**config.mk**
```make
export PLATFORM = ihp-sg13g2
export DESIGN_NAME = mem_arbiter
export DESIGN_NICKNAME = d
export VERILOG_FILES = /design/src/rtl/mem_arbiter.sv
export SDC_FILE = /design/constraint.sdc
export NUM_CORES = 1
export LEC_CHECK = 0
export ABC_AREA = 1
export ABC_CLOCK_PERIOD_IN_PS = 1200
export BUFFER_PORTS_ARGS = -buffer_cell sg13g2_buf_2
export CORE_ASPECT_RATIO = 0.8
export CORE_UTILIZATION = 46
export DETAILED_ROUTE_END_ITERATION = 8
export PLACE_DENSITY = 0.93
export SLEW_MARGIN = 20
export SYNTH_ARGS = -nofsm -noshare
export SYNTH_HDL_FRONTEND = slang
export SYNTH_SLANG_ARGS = --single-unit
```
**constraint.sdc**
```tcl
create_clock -name clk -period 1.2 [get_ports clk]
set_input_delay 0.18 -clock clk [delete_from_list [all_inputs] [get_ports clk]]
set_output_delay 0.18 -clock clk [all_outputs]
set_load 0.005 [all_outputs]
```
**src/rtl/mem_arbiter.sv**
```systemverilog
// mem_arbiter: shares one single-port memory between the IF (fetch) and ME (load/store) stages,
// holding each grant for WAIT_STATES extra cycles. Build option: MEM_ARB_ROUND_ROBIN_EN.
module mem_arbiter #(
  parameter int unsigned WAIT_STATES = 1,
  parameter int unsigned XLEN        = 32
) (
  input  logic            clk,
  input  logic            reset,
  input  logic            if_req,
  input  logic [XLEN-1:0] if_addr,
  output logic [XLEN-1:0] if_rdata,
  output logic            if_ready,
  input  logic            me_req,
  input  logic            me_we,
  input  logic [2:0]      me_ctrl,
  input  logic [XLEN-1:0] me_addr,
  input  logic [XLEN-1:0] me_wdata,
  output logic [XLEN-1:0] me_rdata,
  output logic            me_ready,
  output logic [XLEN-1:0] mem_addr,
  output logic [XLEN-1:0] mem_wdata,
  output logic            mem_we,
  output logic [2:0]      mem_ctrl,
  input  logic [XLEN-1:0] mem_rdata,
  output logic            if_stall,
  output logic            me_stall
);

  typedef enum logic [1:0] {
    IDLE   = 2'b00,
    IF_ACC = 2'b01,
    ME_ACC = 2'b10
  } state_t;

  localparam logic [3:0] WS_C = WAIT_STATES[3:0];

  state_t          state_q;
  state_t          state_d;
  logic [3:0]      wcnt_q;
  logic [3:0]      wcnt_d;
  logic            last_me_q;
  logic            last_me_d;
  logic [XLEN-1:0] if_hold_q;
  logic [XLEN-1:0] if_hold_d;
  logic [XLEN-1:0] me_hold_q;
  logic [XLEN-1:0] me_hold_d;
  logic            if_done_s;
  logic            me_done_s;
  logic            pick_me_s;

  // Tie-break when both ports request in IDLE: true selects ME.
`ifdef MEM_ARB_ROUND_ROBIN_EN
  assign pick_me_s = ~last_me_q;
`else
  assign pick_me_s = 1'b1;
`endif

  assign if_done_s = (state_q == IF_ACC) && (wcnt_q == WS_C);
  assign me_done_s = (state_q == ME_ACC) && (wcnt_q == WS_C);

  // State, wait counter, grant history and holding registers
  always_ff @(posedge clk or negedge reset) begin
    if (!reset) begin
      state_q   <= IDLE;
      wcnt_q    <= 4'd0;
      last_me_q <= 1'b1;
      if_hold_q <= {XLEN{1'b0}};
      me_hold_q <= {XLEN{1'b0}};
    end else begin
      state_q   <= state_d;
      wcnt_q    <= wcnt_d;
      last_me_q <= last_me_d;
      if_hold_q <= if_hold_d;
      me_hold_q <= me_hold_d;
    end
  end

  // Next-state, wait counting and read-data capture on the closing edge
  always_comb begin
    state_d   = state_q;
    wcnt_d    = wcnt_q;
    last_me_d = last_me_q;
    if_hold_d = if_hold_q;
    me_hold_d = me_hold_q;
    case (state_q)
      IDLE: begin
        if (me_req && (!if_req || pick_me_s)) begin
          state_d   = ME_ACC;
          wcnt_d    = 4'd0;
          last_me_d = 1'b1;
        end else if (if_req) begin
          state_d   = IF_ACC;
          wcnt_d    = 4'd0;
          last_me_d = 1'b0;
        end else begin
          state_d = IDLE;
          wcnt_d  = 4'd0;
        end
      end
      IF_ACC: begin
        if (if_done_s) begin
          if_hold_d = mem_rdata;
          wcnt_d    = 4'd0;
          // The finishing port's req is stale here, so only the other port can follow directly.
          if (me_req) begin
            state_d   = ME_ACC;
            last_me_d = 1'b1;
          end else begin
            state_d = IDLE;
          end
        end else begin
          wcnt_d = wcnt_q + 4'd1;
        end
      end
      ME_ACC: begin
        if (me_done_s) begin
          me_hold_d = mem_rdata;
          wcnt_d    = 4'd0;
          if (if_req) begin
            state_d   = IF_ACC;
            last_me_d = 1'b0;
          end else begin
            state_d = IDLE;
          end
        end else begin
          wcnt_d = wcnt_q + 4'd1;
        end
      end
      default: begin
        state_d = IDLE;
        wcnt_d  = 4'd0;
      end
    endcase
  end

  // Memory-side drive: idle bus is all zeros, fetches are always word reads
  always_comb begin
    mem_addr  = {XLEN{1'b0}};
    mem_wdata = {XLEN{1'b0}};
    mem_we    = 1'b0;
    mem_ctrl  = 3'b000;
    case (state_q)
      IF_ACC: begin
        mem_addr = if_addr;
        mem_ctrl = 3'b010;
      end
      ME_ACC: begin
        mem_addr  = me_addr;
        mem_wdata = me_wdata;
        mem_we    = me_we;
        mem_ctrl  = me_ctrl;
      end
      default: begin
        mem_addr  = {XLEN{1'b0}};
        mem_wdata = {XLEN{1'b0}};
        mem_we    = 1'b0;
        mem_ctrl  = 3'b000;
      end
    endcase
  end

  assign if_ready = if_done_s;
  assign me_ready = me_done_s;
  assign if_rdata = if_done_s ? mem_rdata : if_hold_q;
  assign me_rdata = me_done_s ? mem_rdata : me_hold_q;
  assign if_stall = if_req & ~if_done_s;
  assign me_stall = me_req & ~me_done_s;

endmodule

```
Word-level counts from Yosys, hierarchy flattened
Cells that the tools add are included.
{ "totals": {"regBits": 70, "inputBits": 136} }
{ "classes": {"add_sub_neg": 1, "eq_ne": 5, "n_mux": 15, "bitwise": 4, "n_reduce_logical": 4} }
{ "op_table": {"columns": ["op", "n"], "rows": [
  ["two-way mux 32 bit", 3],
  ["one-hot mux 32 bit (2 select lines)", 1],
  ["two-way mux 2 bit", 4],
  ["two-way mux 4 bit", 2],
  ["one-hot mux 4 bit (2 select lines)", 1],
  ["one-hot mux 2 bit (3 select lines)", 1],
  ["one-hot mux 3 bit (2 select lines)", 1],
  ["adder 4 x 1 -> 4 bit, second input constant", 1],
  ["== test 4 x 1 -> 1 bit, second input constant", 1],
  ["!= test 2 bit, second input constant", 2],
  ["AND 1 bit", 2],
  ["== test 2 x 1 -> 1 bit, second input constant", 1],
  ["== test 2 bit, second input constant", 1],
  ["logical AND 1 bit", 2],
  ["zero test 2 bit", 1],
  ["two-way mux 1 bit", 2],
  ["inverter 1 bit", 2],
  ["AND reduction 2 bit", 1]
]} }

Longest topological paths before layout
Gate-level depths: netlist of the first run.
{ "depth": {"word_depth": 4, "depth_mapped": 8} }

Worst setup path before layout of the first run
Ideal clock, no wire load.
{ "synth_path": {"path_kind": "flip-flop to output port", "start": "register state_q[1]", "end": "output me_rdata[11]", "t_arrival_ps": 732, "required_ps": 1020, "setup_slack_ps": 288, "path_stages_with_launch": 9, "path_buffers": 3, "cell_sequence": "dfrbpq_1 inv_1 nor2_2 buf_8 nand3_1 buf_2 buf_4 nand2_2 nand2_1"} }
{ "synth_between": {"elab_chain_cells": 3} }
{ "synth_rtl": {"columns": ["item", "line", "text"], "rows": [
  ["start: declaration", "37", "state_t state_q;"],
  ["start signal: assignment", "70", "state_q <= state_d;"],
  ["== test 2 bit", "59", "assign me_done_s = (state_q == ME_ACC) && (wcnt_q == WS_C);"],
  ["logical AND 1 bit", "59", null],
  ["two-way mux 32 bit", null, null],
  ["end: declaration", "18", "output logic [XLEN-1:0] me_rdata,"]
]} }
Every way passes these cells.

Worst setup path in the final report of the first run
{ "layout_path": {"start": "register wcnt_q[0]", "end": "output me_rdata[25]"} }
{ "layout_between": {"elab_chain_cells": 3} }
{ "layout_rtl": {"columns": ["item", "line", "text"], "rows": [
  ["start: declaration", "39", "logic [3:0] wcnt_q;"],
  ["start signal: assignment", "71", "wcnt_q <= wcnt_d;"],
  ["== test 4 x 1 -> 1 bit", "59", null],
  ["logical AND 1 bit", "59", null],
  ["two-way mux 32 bit", null, null]
]} }
Every way passes these cells.

==> results.tsv, run 1 <==
metric	value	unit
status	finished, violations left	
seqPwrFrac	28.3	%
vias	6719	
postRouteAntennaNets	0	
finClkSkew	0.00900	ns
die_w	175	um
synth_area	7260	um^2
reg2reg_depth	13	
finalWeightedCongestion	0.737	
grt_pass1_wl	49500	um
clkPwrFrac	16.4	%
grt_start_max_net_pins	17	
antenna_cells	0	
hold_path_startpoint	mem_rdata[22]	
layout_common_cells	295 x buf_2, 145 x nand2_2, 135 x buf_1	
max_slew_margin	89.2	%
rr_endpoint	me_hold_q[25]$_DFFE_PN0P_	
synth_area_leaders	dfrbpq_1 47%, nand2_1 23%, nand3_1 8.4%	
coreArea	15400	um^2
yosysUniqueCellTypes	18	
grt_pass1_vias	5949	
ys_ff_latch	70	
final_nets	1165	
seqCellArea	3440	um^2
syn_inst	536	
synth_warnings	1	
taps	0	
gr-total-overflow	0	
port_buffers	271	
required	1.02	ns
rsz0062_at_grt	true	
worst-path-buf-inv	5	
p_leak	278	nW
grt.total_usage	17.7	%
p_switching	6.05	mW
drv_fanout	1	
clkLatencyLatePin	0.30	ns
syn_nets	672	
critPathKind	flop to output pin	
avgRoutedWirePerCell	38.9	um
worstHoldPathCells	3	
tightestPinTransition	0.270	ns
period_needed	1.57	ns
finalSetupViolations	150	
worst_path_max_delay_cell	dfrbpq_2	
antenna_found_initial	0	
setup_ws	-0.370	ns
cpLargestDelayFamily	buffers and inverters	
combPwrFrac	55.3	%
synth_top_area_cell	dfrbpq_1	
initial_utilization	47.2	%
p_per_area	1250	nW/um^2
min_path_type	primary input to flop	
layout-drive-gt1-share	56.3	%
hold_path_end	me_hold_q[22]$_DFFE_PN0P_	
fmax	0.637	GHz
path_cells	inv_2 > nor2_2 > nand3_1 > buf_2 > buf_8 > buf_16 > nand2_2 > nand2_2 > buf_2	
num-fill-cells	286	
cts-htree-levels	4	
avgViaCountPerCell	6.48	
wl_metal2	17200	um
critPathLaunchType	flop	
cts_made_buffers	17	
row_count	29	
multiInputGateArea	3730	um^2
drc	0	
end_kind	output pin	
sw_frac_of_total	33.4	%
stdcell_area	14500	um^2
total_power	18.1	mW
intPower	12.1	mW
place_hpwl	19800	um
fp.dieArea	25800	um^2
failed_checks	max-fanout violations, negative setup slack	
synth_area_per_cell	13.5	um^2
peakVddDrop	0.0269	V
clkTransAtPathRegs	0.03	ns
cts_tree	done	
wl_metal4	6390	um
drt-pass1-iter-count	5	
slew_viol_final	0	
final_common_cell	buf_2	
totalWireLength	40300	um
cts_max_path_buffers	2	
worstPathArrival	1.39	ns
cts-root-buf	buf_8	
area_growth	99.6	%
rrSetupSlack	-0.32	ns
seq_area_frac_synth	47.3	%
drv_cap	0	
die_h	147	um
hold_violations	0	
placed_area	10100	um^2
crit_fanout	4	
wl_metal3	16500	um
yosysTopAreaCellShare	47.3	%
dr.first_iter.drc_count	920	
max_stage_delay	0.21	ns
pin_count	272	
cts_sinks	70	
fin_crit_sh	131	%
rr_startpoint	wcnt_q[0]$_DFF_PN0_	
registers in the layout, indices dropped and copies added, names as in the netlist:
signal,cells
state_q,2
me_hold_q,32
if_hold_q,32
wcnt_q,4
how the worst max path moves through the flow:
stage / startpoint / end / slack [ns] / depth (start not counted)
final: wcnt_q[0]$_DFF_PN0_ / me_rdata[25] / -0.37 / 9
after global routing: wcnt_q[0]$_DFF_PN0_ / me_rdata[25] / -0.43 / 9
after CTS: wcnt_q[2]$_DFF_PN0_ / me_rdata[23] / -0.19 / 9
after detailed placement: state_q[1]$_DFFE_PN0P_ / me_rdata[26] / 0.01 / 8
after global placement: state_q[0]$_DFFE_PN0P_ / mem_addr[24] / 0.05 / 7
after floorplan: state_q[1]$_DFFE_PN0P_ / me_rdata[11] / 0.29 / 8
cells in the mapped netlist:
cell / count
buf_4: 8
nor2b_1: 35
buf_1: 9
inv_2: 1
nor2_2: 4
nor2_1: 7
nand2_1: 226
nand3_1: 67
a21oi_1: 2
o21ai_1: 32
buf_2: 10
inv_1: 42
a21o_1: 1
buf_8: 8
nor3_1: 3
nand2_2: 10
xnor2_1: 1
dfrbpq_1: 70
power by group through the flow:
stage	Clock [mW]	Combinational, mW	Sequential [mW]
finish	2.97	10.0	5.13
global route	3.06	10.5	5.17
CTS	2.85	7.56	4.99
detailed placement	0	4.99	4.93
global placement	0	4.88	4.91
floorplan	0	2.48	4.87
metal layers:
| layer | track usage, % | part of all wire, % |
|---|---|---|
| Metal5 | 0 | 0.35 |
| Metal4 | 3.43 | 16 |
| Metal3 | 25.9 | 41 |
| Metal2 | 44.0 | 43 |
tightest hold or removal path, delay by kind of cell:
family	cells	cell delay [ns]
and+or+nand+nor	2	0.13
buffers and inverters	1	0.06
cells by family after synthesis:
logic type	count (synthesis)	synth area share, %
AND/OR/NAND/NOR	352	38.5
XOR/XNOR	1	0.200
AO/OA/AOI/OAI	35	4.43
flip-flops	70	47.3
buffers and inverters	78	9.60
final cells by class:
type / instances / share of cell area (%)
clock buffer: 17 / 5.17
clock inverter: 10 / 0.376
inverter: 43 / 1.95
multi-input combinational: 388 / 25.7
sequential: 70 / 23.7
timing repair buffer: 509 / 43.0
metrics by stage:
| step | hold WS [ns] | utilization (%) | cells | worst slack [ns] | TNS, ns |
|---|---|---|---|---|---|
| 2_1_floorplan | 0.265 | - | 536 | 0.288 | 0 |
| 3_3_place_gp | 0.274 | 65.6 | 863 | 0.0531 | 0 |
| 3_5_place_dp | 0.275 | 65.6 | 863 | 0.0110 | 0 |
| 4_1_cts | 0.0767 | 88.2 | 1042 | -0.188 | -17.25 |
| 5_1_grt | 0.115 | 94.3 | 1037 | -0.432 | -44.92 |
| 6_report | 0.114 | 94.3 | 1037 | -0.370 | -35.26 |
what timing repair did:
action	in CTS	in global routing
pin swaps	54	39
cloned	0	0
setup buffers	159	91
hold buffers	0	0
resized for setup	225	159
setup endpoints to repair	136	153
No activity file was read; power rests on OpenSTA's default activity.
==> run 2, diff against run 1 <==
--- a/config.mk
+++ b/config.mk
@@ -7,11 +7,11 @@
 export LEC_CHECK = 0
 export ABC_AREA = 1
 export ABC_CLOCK_PERIOD_IN_PS = 1200
-export BUFFER_PORTS_ARGS = -buffer_cell sg13g2_buf_2
 export CORE_ASPECT_RATIO = 0.8
-export CORE_UTILIZATION = 46
+export CORE_UTILIZATION = 40
 export DETAILED_ROUTE_END_ITERATION = 8
-export PLACE_DENSITY = 0.93
+export DONT_BUFFER_PORTS = 1
+export PLACE_DENSITY = 0.66
 export SLEW_MARGIN = 20
 export SYNTH_ARGS = -nofsm -noshare
 export SYNTH_HDL_FRONTEND = slang
==> run 2 against run 1 <==
Count of clock-buffer cells in the layout is the same; routed wire length is 38% lower; sequential share of layout area is 6.0 points higher; non-clock buffer count down 288; the flow finishes with violations (negative hold slack, max-fanout violations, negative setup slack); worst setup slack improved by 0.18 ns; clock power shrank 3%; via count fell by 34%; combinational power is 28% lower.
==> results.tsv, run 2 (synthesized netlist as in run 1, its figures left out) <==
metric	value	unit	change
cts_tree	done		unchanged
worstPathArrival	1.21	ns	was 1.39 ns
hold_violations	2		was 0
critPathKind	flop to output pin		unchanged
placed_area	7290	um^2	was 10,100 um^2
dpl_worst_slack	-0.0528	ns	was 0.0110 ns
critPathLaunchType	flop		unchanged
drc	0		unchanged
num-fill-cells	805		was 286
peakVddDrop	0.0160	V	was 0.0269 V
pin_count	272		unchanged
drv_fanout	1		unchanged
place_hpwl	16500	um	was 19,800 um
p_leak	516	nW	was 278 nW
tightestPinTransition	0.202	ns	was 0.270 ns
dp.cells	562		was 863
final_cells	749		was 1,037
totalWireLength	24900	um	was 40,300 um
cts_max_path_buffers	2		unchanged
cts-root-buf	buf_8		unchanged
slew_viol_final	0		unchanged
fin_crit_sh	116	%	was 131%
fmax	0.720	GHz	was 0.637 GHz
dr.first_iter.drc_count	429		was 920
combPwrFrac	47.7	%	was 55.3%
max_slew_margin	92.0	%	was 89.2%
cts_sinks	70		unchanged
seqCellArea	3440	um^2	unchanged
final_nets	877		was 1,165
die_w	186	um	was 175 um
cts_made_buffers	17		unchanged
grt_pass1_vias	4263		was 5,949
intPower	10.6	mW	was 12.1 mW
reg2reg_depth	15		was 13
grt_busiest_layer	Metal2		unchanged
clkPwrFrac	19.1	%	was 16.4%
status	finished, violations left		unchanged
final_common_cell	nand2_2		was buf_2
grt_use_metal3	17.2	%	was 25.9%
stdcell_area	11600	um^2	was 14,500 um^2
vias	4442		was 6,719
clkTransAtPathRegs	0.03	ns	about the same
min_path_type	primary input to async pin		was primary input to flop
cts-htree-levels	4		unchanged
fp.dieArea	28900	um^2	was 25,800 um^2
grt_pass1_wl	33600	um	was 49,500 um
failed_checks	negative hold slack, max-fanout violations, negative setup slack		was max-fanout violations, negative setup slack
row_count	31		was 29
use_metal4	1.17	%	was 3.43%
finalWeightedCongestion	0.820		was 0.737
avgRoutedWirePerCell	33.3	um	was 38.9 um
total_power	15.1	mW	was 18.1 mW
finalSetupViolations	118		was 150
layout-drive-gt1-share	40.9	%	was 56.3%
die_h	155	um	was 147 um
p_per_area	1310	nW/um^2	was 1250 nW/um^2
antenna_cells	0		unchanged
sw_frac_of_total	30.1	%	was 33.4%
layout_common_cells	141 x nand2_2, 122 x buf_1, 95 x nand2_1		was 295 x buf_2, 145 x nand2_2, 135 x buf_1
metal2_usage	25.5	%	was 44.0%
clkLatencyLatePin	0.29	ns	was 0.30 ns
coreArea	17600	um^2	was 15,400 um^2
multiInputGateArea	3740	um^2	was 3730 um^2
antenna_found_initial	0		unchanged
crit_fanout	7		was 4
reg.largest.list	if_hold_q (32), me_hold_q (32), wcnt_q (4)		unchanged
seqPwrFrac	33.2	%	was 28.3%
whs	-0.00386	ns	was 0.114 ns
taps	0		unchanged
rsz0062_at_grt	true		unchanged
postRouteAntennaNets	0		unchanged
period_needed	1.39	ns	was 1.57 ns
setup_ws	-0.189	ns	was -0.370 ns
grt.total_usage	10.7	%	was 17.7%
port_buffers	0		was 271
p_switching	4.57	mW	was 6.05 mW
drt-pass1-iter-count	4		was 5
end_kind	output pin		unchanged
avgViaCountPerCell	5.93		was 6.48
initial_utilization	41.2	%	was 47.2%
required	1.02	ns	about the same
gr-total-overflow	0		unchanged
drv_cap	0		unchanged
grt_start_max_net_pins	71		was 17
finClkSkew	0.00274	ns	was 0.00900 ns
area_growth	59.2	%	was 99.6%
==> run 2: cell types whose count changed in the layout (fill, tap and decap cells not counted), sizes merged <==
| cell | change |
|---|---|
| dlygate4sd3 | +4 |
| buf | -292 |
==> run 2: power by group through the flow <==
stage,clock network [mW],registers [mW],logic (mW)
2_1_floorplan,0,4.87,2.48
3_3_place_gp,0,4.92,3.26
3_5_place_dp,0,4.93,3.34
4_1_cts,2.91,4.97,5.50
5_1_grt,3.02,5.09,7.82
6_report,2.89,5.03,7.23
==> run 2: cell type report <==
type,count,area share (%)
multi-input combinational,388,32.3
clock inverter,10,0.471
clock buffer,17,6.49
inverter,43,2.34
timing repair buffer,221,28.6
sequential,70,29.8
==> run 2: per-stage QoR <==
step	TNS, ns	util [%]
6_report	-13.57	65.6
5_1_grt	-22.96	65.6
3_3_place_gp	-0.0124	41.4
2_1_floorplan	0	-
4_1_cts	-13.25	58.7
3_5_place_dp	-0.185	41.4
==> run 2: metal layers <==
layer / vias up / wire, um
Metal1: 2151 / -
Metal2: 2051 / 12000
Metal3: 240 / 11200
Metal4: 0 / 1740
Metal5: - / 0
==> run 2: critical path, stage by stage (launching register included) <==
cell,delay [ns]
dfrbpq_2,0.20
buf_8,0.08
inv_4,0.02
nor2_2,0.09
nand3_1,0.17
buf_8,0.15
buf_1,0.08
inv_2,0.05
buf_2,0.08
==> run 2: worst paths after layout <==
check	startpoint	to	slack, ns
setup / recovery	state_q[0]$_DFFE_PN0P_	if_ready	-0.19
hold / removal	reset	if_hold_q[11]$_DFFE_PN0P_	-0.004
setup reg to reg	state_q[0]$_DFFE_PN0P_	state_q[0]$_DFFE_PN0P_	-0.15
hold reg to reg	if_hold_q[1]$_DFFE_PN0P_	if_hold_q[1]$_DFFE_PN0P_	0.28
max in group asynchronous	reset	me_hold_q[9]$_DFFE_PN0P_	0.79
min in group clk	mem_rdata[22]	me_hold_q[22]$_DFFE_PN0P_	0.02
==> run 2: repair_timing <==
| action | 4_1_cts | 5_1_grt |
|---|---|---|
| gates resized for setup | 240 | 137 |
| setup endpoints to repair | 122 | 147 |
| setup buffers | 138 | 75 |
| hold endpoints to repair | 1 | 3 |
| hold buffers | 1 | 3 |
| pin swaps | 49 | 49 |
==> run 3, diff against run 2 <==
--- a/config.mk
+++ b/config.mk
@@ -6,12 +6,13 @@
 export NUM_CORES = 1
 export LEC_CHECK = 0
 export ABC_AREA = 1
-export ABC_CLOCK_PERIOD_IN_PS = 1200
+export ABC_CLOCK_PERIOD_IN_PS = 1400
 export CORE_ASPECT_RATIO = 0.8
 export CORE_UTILIZATION = 40
 export DETAILED_ROUTE_END_ITERATION = 8
 export DONT_BUFFER_PORTS = 1
 export PLACE_DENSITY = 0.66
+export SKIP_LAST_GASP = 1
 export SLEW_MARGIN = 20
 export SYNTH_ARGS = -nofsm -noshare
 export SYNTH_HDL_FRONTEND = slang
==> constraint.sdc (replaced) <==
create_clock -name clk -period 1.4 [get_ports clk]
set_input_delay 0.21 -clock clk [delete_from_list [all_inputs] [get_ports clk]]
set_output_delay 0.21 -clock clk [all_outputs]
set_load 0.005 [all_outputs]
==> run 3 against run 2 <==
The flow finishes with violations (max-fanout violations); first-iteration DRC count decreased by 47%; critical path depth unchanged; largest power group is now registers; routed wire length decreased by 16%; critical path type unchanged; critical endpoint is now me_rdata[17]; sequential power decreased by 15%; die area unchanged.
==> results.tsv, run 3 (synthesized netlist as in run 1, its figures left out) <==
metric	value	unit	change
status	finished, violations left		unchanged
failed_checks	max-fanout violations		was negative hold slack, max-fanout violations, negative setup slack
grt_pass1_wl	29400	um	was 33,600 um
dr.first_iter.drc_count	226		was 429
drt-pass1-iter-count	4		unchanged
wl_metal3	10400	um	was 11,200 um
sw_frac_of_total	29.8	%	was 30.1%
fin_crit_sh	96.5	%	
cts-root-buf	buf_8		unchanged
wl_metal2	9710	um	was 12,000 um
fp.dieArea	28900	um^2	unchanged
rsz0062_at_grt	true		unchanged
die_h	155	um	unchanged
tightestPinTransition	0.202	ns	about the same
avgRoutedWirePerCell	32.2	um	was 33.3 um
slew_viol_final	0		unchanged
dpl_worst_slack	0.0502	ns	was -0.0528 ns
layout_common_cells	138 x nand2_1, 98 x nand2_2, 72 x buf_1		was 141 x nand2_2, 122 x buf_1, 95 x nand2_1
final_common_cell	nand2_1		was nand2_2
clkPwrFrac	22.7	%	was 19.1%
antenna_cells	0		unchanged
postRouteAntennaNets	0		unchanged
cts_tree	done		unchanged
ctsHoldBuffers	0		was 1
hold_violations	0		was 2
cts-htree-levels	4		unchanged
area_growth	31.0	%	was 59.2%
period_needed	1.35	ns	
clkLatencyLatePin	0.29	ns	about the same
vias	3782		was 4,442
combPwrFrac	37.7	%	was 47.7%
finalSetupViolations	0		was 118
row_count	31		unchanged
port_buffers	0		unchanged
dp.cells	559		was 562
seqPwrFrac	39.6	%	was 33.2%
pin_count	272		unchanged
taps	0		unchanged
worstPathArrival	1.14	ns	was 1.21 ns
finalSetupTns	0	ns	was -13.57 ns
place_hpwl	16300	um	was 16,500 um
drv_cap	0		unchanged
num-fill-cells	961		was 805
avgViaCountPerCell	5.79		was 5.93
reg.largest.list	if_hold_q (32), me_hold_q (32), wcnt_q (4)		unchanged
multiInputGateArea	3460	um^2	was 3740 um^2
clkTransAtPathRegs	0.03	ns	about the same
crit_fanout	8		was 7
grt_start_max_net_pins	71		unchanged
antenna_found_initial	0		unchanged
layout-drive-gt1-share	28.5	%	was 40.9%
min_path_type	primary input to async pin		unchanged
cts_sinks	70		unchanged
setup_ws	0.0493	ns	was -0.189 ns
max_slew_margin	91.9	%	was 92.0%
intPower	7.54	mW	was 10.6 mW
gr-total-overflow	0		unchanged
end_kind	output pin		unchanged
critPathKind	flop to output pin		unchanged
finalWeightedCongestion	0.815		was 0.820
p_leak	592	nW	was 516 nW
maxUsedRoutingLayer	Metal4		unchanged
final_cells	653		was 749
finClkSkew	0.00688	ns	was 0.00274 ns
p_switching	3.20	mW	was 4.57 mW
initial_utilization	41.2	%	unchanged
seqCellArea	3440	um^2	unchanged
critPathLaunchType	flop		unchanged
p_per_area	1130	nW/um^2	was 1310 nW/um^2
fmax	0.740	GHz	
grt.total_usage	9.32	%	was 10.7%
die_w	186	um	unchanged
wl_metal4	942	um	was 1740 um
required	1.19	ns	was 1.02 ns
drv_fanout	1		unchanged
cts_made_buffers	17		unchanged
grt_pass1_vias	3836		was 4,263
coreArea	17600	um^2	unchanged
final_nets	781		was 877
reg2reg_depth	14		was 15
totalWireLength	21000	um	was 24,900 um
cts_max_path_buffers	2		unchanged
drc	0		unchanged
peakVddDrop	0.0115	V	was 0.0160 V
[run 3: cell types whose count changed in the layout (fill, tap and decap cells not counted), moves of 23 or more]
cell     before  now
buf_16       41   18
nand2_1      95  138
nand2_2     141   98
nor2b_1       3   34
nor2b_2      32    1
buf_1       122   72
[run 3: power groups by stage]
| stage | Clock (mW) | Combinational (mW) | Sequential (mW) |
|---|---|---|---|
| floorplan | 0 | 2.13 | 4.18 |
| global placement | 0 | 2.82 | 4.21 |
| CTS | 2.48 | 3.34 | 4.22 |
| detailed placement | 0 | 2.88 | 4.23 |
| global route | 2.55 | 4.50 | 4.31 |
| finish | 2.44 | 4.05 | 4.26 |
[run 3: path summary, 6_finish.rpt]
path,from,endpoint,slack [ns]
worst max-delay path,wcnt_q[1]$_DFF_PN0_,me_rdata[17],0.05
worst min register to register,me_hold_q[26]$_DFFE_PN0P_,me_hold_q[26]$_DFFE_PN0P_,0.29
min in group clk,mem_rdata[0],me_hold_q[0]$_DFFE_PN0P_,0.04
worst max register to register,wcnt_q[1]$_DFF_PN0_,if_hold_q[30]$_DFFE_PN0P_,0.08
worst min-delay path,reset,if_hold_q[9]$_DFFE_PN0P_,0.02
max in group asynchronous,reset,if_hold_q[22]$_DFFE_PN0P_,1.31
[run 3: through the flow]
step	util [%]	total power, mW	area, um^2	hold slack, ns
2_1_floorplan	-	6.30	7260	0.265
3_3_place_gp	41.5	7.03	7300	0.272
3_5_place_dp	41.5	7.11	7300	0.276
4_1_cts	49.6	10.0	8740	0.0228
5_1_grt	54.0	11.4	9510	0.0154
6_report	54.0	10.7	9510	0.0211
[run 3: critical path, stage by stage (launching register included)]
cell and delay, ns:
dfrbpq_2 0.20, inv_2 0.03, nand2_1 0.07, nor2_2 0.08
buf_8 0.10, buf_8 0.08, buf_8 0.08, nand3_1 0.13
nand2_2 0.07
[run 3: cell type report]
class / count / area share, %
Timing Repair Buffer: 125 / 16.4
Clock buffer: 17 / 7.88
Inverter: 43 / 2.65
Multi-Input combinational cell: 388 / 36.4
Clock inverter: 10 / 0.572
Sequential cell: 70 / 36.2
[run 3: timing repair]
item,4_1_cts,5_1_grt
endpoints found under the setup margin,94,100
setup buffers,44,26
resized for setup,74,118
pin swaps,20,28
[run 3: per-layer routing]
metal / up-vias / track usage, %
Metal1: 1942 / -
Metal2: 1737 / 20.4
Metal3: 103 / 16.3
Metal4: 0 / 0.979
Metal5: - / 0
